[config.mk]
export PLATFORM = asap7
export DESIGN_NAME = uart_tx_arbiter
export DESIGN_NICKNAME = d
export VERILOG_FILES = /design/src/rtl/uart_tx_arbiter.sv
export SDC_FILE = /design/constraint.sdc
export NUM_CORES = 1
export LEC_CHECK = 0
export ABC_AREA = 1
export ABC_CLOCK_PERIOD_IN_PS = 240
export BUFFER_PORTS_ARGS = -buffer_cell BUFx3_ASAP7_75t_R
export CAP_MARGIN = 20
export CORE_MARGIN = 1
export CORE_UTILIZATION = 55
export CORNER = BC
export CTS_BUF_LIST = BUFx4_ASAP7_75t_R BUFx8_ASAP7_75t_R
export DETAILED_ROUTE_END_ITERATION = 8
export GPL_ROUTABILITY_DRIVEN = 0
export PLACE_DENSITY = 0.83
export SYNTH_ARGS = -nofsm -noshare
export SYNTH_HDL_FRONTEND = slang
export SYNTH_SLANG_ARGS = --single-unit
[constraint.sdc]
# times in ps, capacitances in fF
create_clock -name clk -period 240 [get_ports clk]
set_clock_uncertainty 20 [all_clocks]
set_input_delay 36 -clock clk [delete_from_list [all_inputs] [get_ports clk]]
set_output_delay 36 -clock clk [all_outputs]
set_load 10 [all_outputs]
[src/rtl/uart_tx_arbiter.sv]
// Round-robin arbiter that shares the UART transmit buffer between two frame sources.
// It loads the winning frame byte by byte, then holds the UART until that frame has been sent.
`timescale 1ns/1ps
module uart_tx_arbiter #(
    parameter int NBYTES  = 4,
    parameter int ADDR_W  = 3,
    parameter int TIMEOUT = 64
) (
    input  logic                  clk,
    input  logic                  rst_n,
    input  logic                  req0_valid,
    input  logic [8*NBYTES-1:0]   req0_data,
    output logic                  req0_ready,
    input  logic                  req1_valid,
    input  logic [8*NBYTES-1:0]   req1_data,
    output logic                  req1_ready,
    output logic [ADDR_W-1:0]     uart_address,
    output logic [7:0]            uart_w_data,
    output logic                  uart_we,
    input  logic                  uart_tx_busy,
    output logic [1:0]            grant,
    output logic                  busy,
    output logic                  timeout_err,
    input  logic                  clr_err
);
    localparam int CW = $clog2(NBYTES) + 1;
    localparam int TW = $clog2(TIMEOUT) + 1;
    localparam int IW = $clog2(NBYTES);

    typedef enum logic [1:0] {IDLE, WRITE, WAIT_START, WAIT_DONE} state_e;

    state_e                  state_q, state_d;
    logic [CW-1:0]           cnt_q, cnt_d;
    logic [TW-1:0]           tcnt_q, tcnt_d;
    logic [NBYTES-1:0][7:0]  frame_q, frame_d;
    logic [1:0]              grant_q, grant_d;
    logic                    last_q, last_d;
    logic                    err_q, err_d;
    logic                    sel, accept, set_err;

    // sel=1 picks requester 1; on contention the one that did not go last wins.
    // Ready is masked by rst_n so every output reads 0 while reset is held.
    always_comb begin
        sel    = (req0_valid && req1_valid) ? ~last_q : ~req0_valid;
        accept = rst_n && (state_q == IDLE) && !uart_tx_busy && (req0_valid || req1_valid);
    end

    assign req0_ready = accept && !sel;
    assign req1_ready = accept && sel;

    always_comb begin
        state_d = state_q;
        cnt_d   = cnt_q;
        tcnt_d  = tcnt_q;
        frame_d = frame_q;
        grant_d = grant_q;
        last_d  = last_q;
        set_err = 1'b0;
        case (state_q)
            IDLE: begin
                if (accept) begin
                    frame_d = sel ? req1_data : req0_data;
                    grant_d = sel ? 2'b10 : 2'b01;
                    cnt_d   = '0;
                    state_d = WRITE;
                end
            end
            WRITE: begin
                if (cnt_q == CW'(NBYTES - 1)) begin
                    tcnt_d  = '0;
                    state_d = WAIT_START;
                end else begin
                    cnt_d = cnt_q + 1'b1;
                end
            end
            WAIT_START: begin
                // A busy rise on the final count still wins over the timeout.
                if (uart_tx_busy) begin
                    state_d = WAIT_DONE;
                end else if (tcnt_q == TW'(TIMEOUT - 1)) begin
                    set_err = 1'b1;
                    last_d  = grant_q[1];
                    grant_d = '0;
                    state_d = IDLE;
                end else begin
                    tcnt_d = tcnt_q + 1'b1;
                end
            end
            WAIT_DONE: begin
                if (!uart_tx_busy) begin
                    last_d  = grant_q[1];
                    grant_d = '0;
                    state_d = IDLE;
                end
            end
            default: state_d = IDLE;
        endcase
        err_d = set_err | (err_q & ~clr_err);
    end

    always_ff @(posedge clk or negedge rst_n) begin
        if (!rst_n) begin
            state_q <= IDLE;
            cnt_q   <= '0;
            tcnt_q  <= '0;
            frame_q <= '0;
            grant_q <= '0;
            last_q  <= 1'b1;
            err_q   <= 1'b0;
        end else begin
            state_q <= state_d;
            cnt_q   <= cnt_d;
            tcnt_q  <= tcnt_d;
            frame_q <= frame_d;
            grant_q <= grant_d;
            last_q  <= last_d;
            err_q   <= err_d;
        end
    end

    assign uart_we      = (state_q == WRITE);
    assign uart_address = uart_we ? ADDR_W'(cnt_q) : '0;
    assign uart_w_data  = uart_we ? frame_q[cnt_q[IW-1:0]] : '0;
    assign grant        = grant_q;
    assign busy         = (state_q != IDLE);
    assign timeout_err  = err_q;
endmodule

==> metrics.md, run 1 <==
| Metric | Value |
|---|---|
| Outcome | `complete, but fails checks` |
| Failing checks | `negative setup slack` |
| Die X | `approximately 11 um` |
| CTS tree | `done` |
| Ports | `88` |
| Pins Over Slew Limit | `0` |
| Cells after synthesis | `351` |
| Via/cell ratio | `6.42` |
| Fmax | `4.05 GHz` |
| Row count | `33` |
| CTS clock-pin slew for the worst setup and hold paths | `roughly 19 ps` |
| Register area share after synthesis | `40.6%` |
| Post-synthesis simple-gate area fraction | `22.8%` |
| Drt first pass iters | `4` |
| M4 Use GR | `3.52%` |
| Power density cells | `30,800 nW/um2` |
| Final WL | `1.04 mm` |
| Share of post-route cells with drive strength above 1 | `38.5%` |
| Mapped Area | `about 45 um2` |
| Hold Fails Final Rpt | `0` |
| Final #Nets | `605` |
| Main combinational cell family by area after synthesis | `compound AO/OA/AOI/OAI gates` |
| Antenna diode count | `0` |
| VDD IR max | `approximately 8700 uV` |
| Most common cell after layout, fill and taps aside | `BUFx3` |
| Skew-Pair Late Insertion Delay | `43 ps` |
| CTS Root Cell | `BUFx4` |
| Worst Tran Pin Value | `between 100 and 150 ps` |
| Pwr Total | `roughly 1.9 mW` |
| Critical Path RT | `184 ps` |
| IO buf count | `87` |
| WS Path Type | `register to output pin` |
| HPWL after detailed placement | `743 um` |
| Placed Instances | `540` |
| Xor and xnor fraction of the mapped netlist area | `0%` |
| Final Util | `between 70% and 80%` |
| Gr ovfl total | `0` |
| GR Util All Layers | `a little over a tenth` |
| CP startpoint kind | `register` |
| WP data arrival | `~190 ps` |
| Commonest non-fill, non-tap cells in the layout | `BUFx3, AO21x1, DFFASRHQNx1, TIEHIx1, INVx1` |
| Slew HR | `between 60 and 70%` |
| Height of the die | `11.0 um` |
| Die ar. | `between 100 and 150 um2` |
| Worst hold-check path type | `primary input to async pin` |
| Post-route ant nets | `0` |
| GR Layer Usage M2 | `23.0%` |
| Final setup margin | `-6.83 ps` |
| WL/cell | `1.73 um` |
| Core area | `79.9 um2` |
| DR vias | `3,856` |
| H-Tree Depth | `2` |
| Synth Register Bits | `48` |
| Critical Path End Type | `output pin` |
| GRT busiest layer | `M2` |
| Crit path time final | `around 250 ps` |
| Worst Path Max Fanout | `5` |
| Total CTS buffers | `5` |
| Vias in the first global route | `3,746` |
| DR iter-0 viols | `between 100 and 150` |
| Distinct cell type count after synthesis | `23` |
| RSZ-0062 raised after global routing | `yes` |
| DR DRC count | `0` |
| Adder-cell share of the synthesized area | `0%` |
| Tcrit/Tclk final | `103%` |
| CTS sink count | `48` |
| Largest net degree at the start of global routing | `49` |
| Clk buf depth | `2` |
| Setup TNS Final | `-46.9 ps` |
| Max_cap viols | `0` |
| Initial Util | `between 50 and 60%` |
| Syn avg cell area | `0.128 um2` |
| Leakage | `32.9 nW` |
| Post-synthesis compound-gate area fraction | `28.0%` |
| Reg2Reg Depth | `9` |
| Synth warn | `1` |
| Synth-to-Final Area Change | `37.4%` |
| First-pass GRT wire length | `1.71 mm` |
| M3 GRT Util | `22.5%` |
| Layout Cells excl Fill | `601` |
| Count of final setup violators | `9` |
==> registers in the layout, indices dropped and copies added, names as in the netlist <==
register,cells
frame_q,32
tcnt_q,7
cnt_q,3
grant,2
state_q,2
last_q,1
timeout_err,1
==> layout make-up <==
cell class,count,area (um2)
well taps,66,1.92
fillers,414,18.3
repair inverters,1,0.0729
repair buffers,150,13.5
tie cells,48,2.10
flip-flops and latches,48,18.2
inverters,43,2.07
clock buffers,6,0.612
clock inverters,1,0.0583
multi-input cells,238,23.1
==> cells in the mapped netlist (all sizes together) <==
master	count	area (um2)
INV	43	2.03
AO21	81	7.09
BUF	22	1.79
NOR3	4	0.642
OAI21	16	1.87
AO22	9	1.18
AOI21	10	1.17
TIEHI	1	0.0437
OR3	1	0.0875
NOR2	32	2.86
DFFASRHQN	48	18.2
AND2	20	1.75
AND3	34	2.97
OA21	12	1.22
NAND3	3	0.481
NAND2	15	1.43
==> what timing repair did <==
item,CTS,global route
gates resized for setup,23,11
hold buffers,35,0
setup buffers,12,5
pin swaps,2,1
endpoints found under the setup margin,10,13
endpoints found under the hold margin,34,0
gates cloned,2,0
==> path summary, 6_finish.rpt <==
kind,from,endpoint,slack [ps]
min reg2reg,grant[0],grant[0],18
max reg2reg,state_q[0],tcnt_q[1],13
min in group clk,req0_data[20],frame_q[20],6
max,cnt_q[1],uart_w_data[4],-7
min,rst_n,tcnt_q[6],0.5
max in group asynchronous,rst_n,last_q,147
==> cells by family (layout without fill, tap and decap cells) <==
kind of cell,Yosys count,after routing
AO/OA/AOI/OAI,128,128
buffers and inverters,65,201
flip-flops,48,48
other,1,48
AND/OR/NAND/NOR,109,110
==> critical path: stages, from the launching register on <==
cell and delay [ps]:
DFFASRHQNx1 56, BUFx3 25, NOR2x2 12, AO22x1 20, OA21x2 17, BUFx6f 16
==> layer usage <==
metal  wire length [um]  up-vias
M2                  333     2022
M7                    0        -
M4                  130       54
M6                    0        0
M3                  523      295
M1                    -     1485
M5                   52        0
==> stage by stage <==
step	instance area [um2]	hold slack (ps)	worst slack (ps)
final	61.6	0.462	-6.83
after global placement	55.6	17.7	26.3
after floorplan	46.9	-9.79	15.7
after global routing	61.6	4.69	-10.4
after detailed placement	55.6	18.4	24.8
after CTS	60.8	4.08	-3.07
==> power by group <==
part           internal (mW)  total, mW  switching, mW
logic                  0.548       1.19          0.638
clock network         0.0615      0.154         0.0920
registers              0.455      0.554         0.0991
(Power assumes the default switching activity.)
==> run 2, diff against run 1 <==
--- a/config.mk
+++ b/config.mk
@@ -9,13 +9,15 @@
 export ABC_CLOCK_PERIOD_IN_PS = 240
 export BUFFER_PORTS_ARGS = -buffer_cell BUFx3_ASAP7_75t_R
 export CAP_MARGIN = 20
+export CELL_PAD_IN_SITES_DETAIL_PLACEMENT = 1
+export CELL_PAD_IN_SITES_GLOBAL_PLACEMENT = 2
 export CORE_MARGIN = 1
-export CORE_UTILIZATION = 55
+export CORE_UTILIZATION = 35
 export CORNER = BC
 export CTS_BUF_LIST = BUFx4_ASAP7_75t_R BUFx8_ASAP7_75t_R
 export DETAILED_ROUTE_END_ITERATION = 8
 export GPL_ROUTABILITY_DRIVEN = 0
-export PLACE_DENSITY = 0.83
+export PLACE_DENSITY_LB_ADDON = 0.1
 export SYNTH_ARGS = -nofsm -noshare
 export SYNTH_HDL_FRONTEND = slang
 export SYNTH_SLANG_ARGS = --single-unit
==> run 2 against run 1 <==
Net effect: the flow finishes with violations (negative hold slack, negative setup slack); worst hold slack got worse by 4.2 ps; final cell count rose by 3.3%; maximum frequency rose by 1.3%; register-to-register slack barely moved; sequential cell count did not move; sequential power barely moved; critical path depth did not move; critical path type unchanged; highest routed layer unchanged.
==> metrics.md, run 2 (synthesis gave the netlist of run 1 again) <==
| Metric | Value |
|---|---|
| Setup TNS Final | `-21.7 ps` |
| WP data arrival | `188 ps` |
| Final #Nets | `609` |
| M3 wire length | `596 um` |
| Reg2Reg Depth | `8` |
| First-pass GRT wire length | `between 1.5 and 2 mm` |
| Gr ovfl total | `0` |
| Die ar. | `between 150 and 200 um2` |
| Top flop regs | `frame_q: 32 flops, tcnt_q: 7 flops, cnt_q: 3 flops` |
| Reg2Reg Setup Slack | `12 ps` |
| Placed Instances | `557` |
| Height of the die | `13.3 um` |
| Total CTS buffers | `5` |
| Hold Fails Final Rpt | `3` |
| Top reg by flops | `frame_q` |
| Count of final setup violators | `8` |
| Via/cell ratio | `6.04` |
| Fillers | `901` |
| Final Util | `50.1%` |
| Clk buf depth | `2` |
| M2 wire length | `418 um` |
| Antenna diode count | `0` |
| Commonest non-fill, non-tap cells in the layout | `BUFx3, AO21x1, DFFASRHQNx1, TIEHIx1, BUFx2` |
| Layout Cells excl Fill | `just over 600` |
| Failing checks | `negative hold slack, negative setup slack` |
| Max_cap viols | `0` |
| Die X | `13.3 um` |
| DR DRC count | `0` |
| Largest net degree at the start of global routing | `49` |
| DR vias | `around 3.7k` |
| Fmax | `4.10 GHz` |
| Initial Util | `35.9%` |
| Worst Path Max Fanout | `5` |
| GR Util All Layers | `8.07%` |
| CTS tree | `done` |
| VDD IR max | `roughly 16,000 uV` |
| CTS clock-pin slew for the worst setup and hold paths | `about 21 ps` |
| Drt first pass iters | `4` |
| WL/cell | `1.85 um` |
| R2R Path Start | `state_q[1]` |
| Vias in the first global route | `3,897` |
| Outcome | `complete, but fails checks` |
| Final setup margin | `-3.64 ps` |
| CP startpoint kind | `register` |
| Post-route ant nets | `0` |
| Leakage | `33.4 nW` |
| CTS Root Cell | `BUFx4` |
| H-Tree Depth | `2` |
| Tcrit/Tclk final | `102%` |
| Max reg flops | `32` |
| HPWL after detailed placement | `between 800 and 900 um` |
| Critical Path End Type | `output pin` |
| Hold WS | `-3.77 ps` |
| CTS sink count | `48` |
| Reg-to-Reg End | `frame_q[5]` |
| M4 WL | `77 um` |
| Final WL | `1.15 mm` |
| RSZ-0062 raised after global routing | `yes` |
| Share of post-route cells with drive strength above 1 | `39.0%` |
| Footprint of the multi-input gates | `around 23 um2` |
| Pins Over Slew Limit | `0` |
| Power density cells | `30,600 nW/um2` |
| Critical Path RT | `between 150 and 200 ps` |
| Core area | `125 um2` |
| Row count | `41` |
| Ports | `88` |
| Synth-to-Final Area Change | `39.7%` |
| Most common cell after layout, fill and taps aside | `BUFx3` |
| Slew HR | `63.3%` |
| Skew-Pair Late Insertion Delay | `44 ps` |
| Seq. cell area | `roughly 18 um2` |
| WS Path Type | `register to output pin` |
| DR iter-0 viols | `63` |
| Worst Tran Pin Value | `117 ps` |
| Crit path time final | `244 ps` |
| IO buf count | `87` |
| Worst hold-check path type | `primary input to async pin` |
run 2: final cells by class:
type | instances | area share [%]
tap | 82 | 3.82
sequential | 48 | 29.1
clock buffer | 7 | 1.37
multi-input combinational | 238 | 37.0
timing repair buffer | 154 | 22.0
timing repair inverter | 1 | 0.116
tie | 48 | 3.36
inverter | 43 | 3.31
run 2: layer usage:
metal | track usage, % | up-vias | part of all wire (%)
M7 | 0 | - | 0
M6 | 0 | 0 | 0
M5 | 3.27 | 0 | 5.1
M4 | 2.75 | 57 | 6.7
M3 | 17.5 | 155 | 52
M2 | 15.8 | 2044 | 36
M1 | - | 1493 | -
run 2: critical path: stages (launching register included):
cell	delay, ps
DFFASRHQNx1	54
BUFx3	23
NOR2x2	11
AO22x1	21
OA21x2	18
BUFx6f	16
run 2: through the flow:
step / cell area (um2) / setup slack (ps) / hold WS [ps] / total power, mW
floorplan: 46.9 / 15.7 / -9.79 / 1.41
global placement: 56.2 / 32.2 / 18.0 / 1.59
detailed placement: 56.2 / 29.7 / 18.5 / 1.60
CTS: 62.2 / -2.86 / 1.41 / 1.91
global route: 62.6 / -8.26 / 0.350 / 1.98
finish: 62.6 / -3.64 / -3.77 / 1.91
run 2: how the worst max path moves through the flow:
stage	startpoint	end	slack, ps	cells after the start
after floorplan	state_q[0]	req1_ready	16	6
after CTS	cnt_q[0]	uart_w_data[3]	-3	5
after global placement	cnt_q[0]	uart_w_data[5]	32	5
after detailed placement	cnt_q[0]	uart_w_data[5]	30	5
after global routing	cnt_q[0]	uart_w_data[4]	-8	5
final	cnt_q[0]	uart_w_data[4]	-4	5
run 2: timing repair:
| action | in CTS | in global routing |
|---|---|---|
| pin swaps | 6 | 3 |
| setup buffers | 15 | 4 |
| gates resized for setup | 32 | 1 |
| cloned | 2 | 0 |
| hold buffers | 36 | 0 |
| hold endpoints to repair | 34 | 0 |
| endpoints found under the setup margin | 10 | 13 |
run 2: where the power goes:
| group | leakage, nW | switching [mW] | internal [mW] |
|---|---|---|---|
| registers | 5.34 | 0.0984 | 0.455 |
| logic | 27.4 | 0.635 | 0.542 |
| clock network | 0.685 | 0.0946 | 0.0876 |
| total | 33.4 | 0.827 | 1.08 |
==> run 3, diff against run 2 <==
--- a/config.mk
+++ b/config.mk
@@ -11,7 +11,7 @@
 export CAP_MARGIN = 20
 export CELL_PAD_IN_SITES_DETAIL_PLACEMENT = 1
 export CELL_PAD_IN_SITES_GLOBAL_PLACEMENT = 2
-export CORE_MARGIN = 1
+export CORE_MARGIN = 3
 export CORE_UTILIZATION = 35
 export CORNER = BC
 export CTS_BUF_LIST = BUFx4_ASAP7_75t_R BUFx8_ASAP7_75t_R
==> run 3 against run 2 <==
Net effect: the flow finishes with violations (negative setup slack); register-to-register slack worse by 2 ps; clock power down 13%; final cell count down 1.6%; cell area down 2.0%; first-iteration DRC count up 3.2%; maximum frequency down 0.79%; core utilization down 0.99 points; sequential power down 0.9%; sequential share of layout area up 0.59 points; critical path depth unchanged; combinational power down 3%.
==> metrics.md, run 3 (synthesis gave the netlist of run 1 again) <==
| Metric | Value |
|---|---|
| DR DRC count | `0` |
| Final #Nets | `599` |
| DR iter-0 viols | `65` |
| Antenna diode count | `0` |
| Initial Util | `a little over a third` |
| HPWL after detailed placement | `972 um` |
| VDD IR max | `between 10,000 and 15,000 uV` |
| Fmax | `4.07 GHz` |
| Final WL | `1.30 mm` |
| Post-route ant nets | `0` |
| Slew HR | `61.4%` |
| Die ar. | `about 300 um2` |
| Comb pwr share | `61.7%` |
| Worst hold-check path type | `primary input to register` |
| Count of final setup violators | `8` |
| Layout Cells excl Fill | `611` |
| IO buf count | `slightly below 90` |
| Pins Over Slew Limit | `0` |
| Max_cap viols | `0` |
| Clock power frac | `8.6%` |
| Via/cell ratio | `between 6 and 7` |
| CP startpoint kind | `register` |
| GR Util All Layers | `around 5.2%` |
| Switching Fraction | `44.4%` |
| Switching power total | `0.821 mW` |
| Vias in the first global route | `roughly 3.8k` |
| Fillers | `926` |
| H-Tree Depth | `2` |
| Skew-Pair Late Insertion Delay | `44 ps` |
| Total CTS buffers | `5` |
| Top flop regs | `frame_q: 32 flops, tcnt_q: 7 flops, cnt_q: 3 flops` |
| CTS clock-pin slew for the worst setup and hold paths | `20 ps` |
| CTS Root Cell | `BUFx4` |
| CTS sink count | `48` |
| Power density cells | `30,100 nW/um2` |
| Tcrit/Tclk final | `102%` |
| WS Path Type | `register to output pin` |
| Height of the die | `17.3 um` |
| WL/cell | `2.13 um` |
| Worst Tran Pin Value | `124 ps` |
| CTS tree | `done` |
| Leakage | `around 32 nW` |
| Synth-to-Final Area Change | `36.9%` |
| Die X | `17.3 um` |
| Failing checks | `negative setup slack` |
| Share of post-route cells with drive strength above 1 | `39.1%` |
| Hold Fails Final Rpt | `0` |
| Largest net degree at the start of global routing | `49` |
| Pre-CTS setup slack | `29.1 ps` |
| Int Pwr | `around 1.0 mW` |
| RSZ-0062 raised after global routing | `yes` |
| Row count | `41` |
| Max reg flops | `32` |
| DR vias | `around 3.7k` |
| Worst Path Max Fanout | `5` |
| Ports | `88` |
| WP data arrival | `between 150 and 200 ps` |
| Outcome | `complete, but fails checks` |
| Hold WS | `approximately 4.2 ps` |
| Clk buf depth | `2` |
| Crit path time final | `roughly 250 ps` |
| Sequential power share | `29.7%` |
| First-pass GRT wire length | `~2 mm` |
| Placed Instances | `557` |
| Critical Path RT | `between 150 and 200 ps` |
| Critical Path End Type | `output pin` |
| Core area | `125 um2` |
| Most common cell after layout, fill and taps aside | `BUFx3` |
| Top reg by flops | `frame_q` |
| Drt first pass iters | `3` |
| Commonest non-fill, non-tap cells in the layout | `BUFx3, AO21x1, DFFASRHQNx1, TIEHIx1, BUFx2` |
| Final setup margin | `-5.58 ps` |
| Gr ovfl total | `0` |
-- run 3: changes by cell type in the layout (fill, tap and decap cells not counted), sizes merged --
cell | previous run | this run
BUF | 161 | 151
-- run 3: layout make-up --
class	count	area [um2]	share of cell area, %
clock buffers	6	0.612	0.998
clock inverters	1	0.0583	0.0951
inverters	43	2.07	3.38
multi-input cells	238	23.2	37.8
flip-flops and latches	48	18.2	29.7
well taps	82	2.39	3.90
tie cells	48	2.10	3.42
repair buffers	145	12.7	20.8
-- run 3: through the flow --
step	util (%)	total power, mW	cell area, um2	setup TNS, ps
2_1_floorplan	-	1.41	46.9	0
3_3_place_gp	45.0	1.60	56.2	0
3_5_place_dp	45.0	1.60	56.2	0
4_1_cts	48.9	1.86	61.1	-54.2
5_1_grt	49.1	1.92	61.3	-106
6_report	49.1	1.85	61.3	-39.9
-- run 3: critical path: stages, from the launching register on --
cell and delay [ps]:
DFFASRHQNx1 54, BUFx3 23, NOR2x2 13, AO22x2 21, OA21x2 17, BUFx6f 16
-- run 3: path summary, 6_finish.rpt --
check	cells past startpoint	slack, ps	startpoint	to
max in group asynchronous	3	137	rst_n	last_q
min	4	4	req0_data[0]	frame_q[0]
max	5	-6	cnt_q[0]	uart_w_data[5]
min in group asynchronous	3	4	rst_n	tcnt_q[2]
min reg2reg	1	19	grant[1]	grant[1]
max reg2reg	8	10	state_q[0]	frame_q[8]
-- run 3: power groups by stage --
stage	Clock [mW]	Combinational (mW)	Sequential (mW)
after global routing	0.170	1.19	0.557
after detailed placement	0	1.04	0.567
final	0.158	1.14	0.549
after floorplan	0	0.862	0.544
after CTS	0.161	1.15	0.551
after global placement	0	1.03	0.565
-- run 3: routing by layer --
metal	wire length (um)	GRT usage, %
M2	442	9.39
M3	582	9.84
M4	143	2.97
M5	135	3.72
M6	0	0
M7	0	0
-- run 3: what timing repair did --
| item | in CTS | in global routing |
|---|---|---|
| gates resized for setup | 31 | 2 |
| endpoints found under the setup margin | 12 | 9 |
| endpoints found under the hold margin | 37 | 0 |
| hold buffers | 37 | 0 |
| setup buffers | 7 | 2 |
| pin swaps | 5 | 4 |
| gates cloned | 1 | 0 |
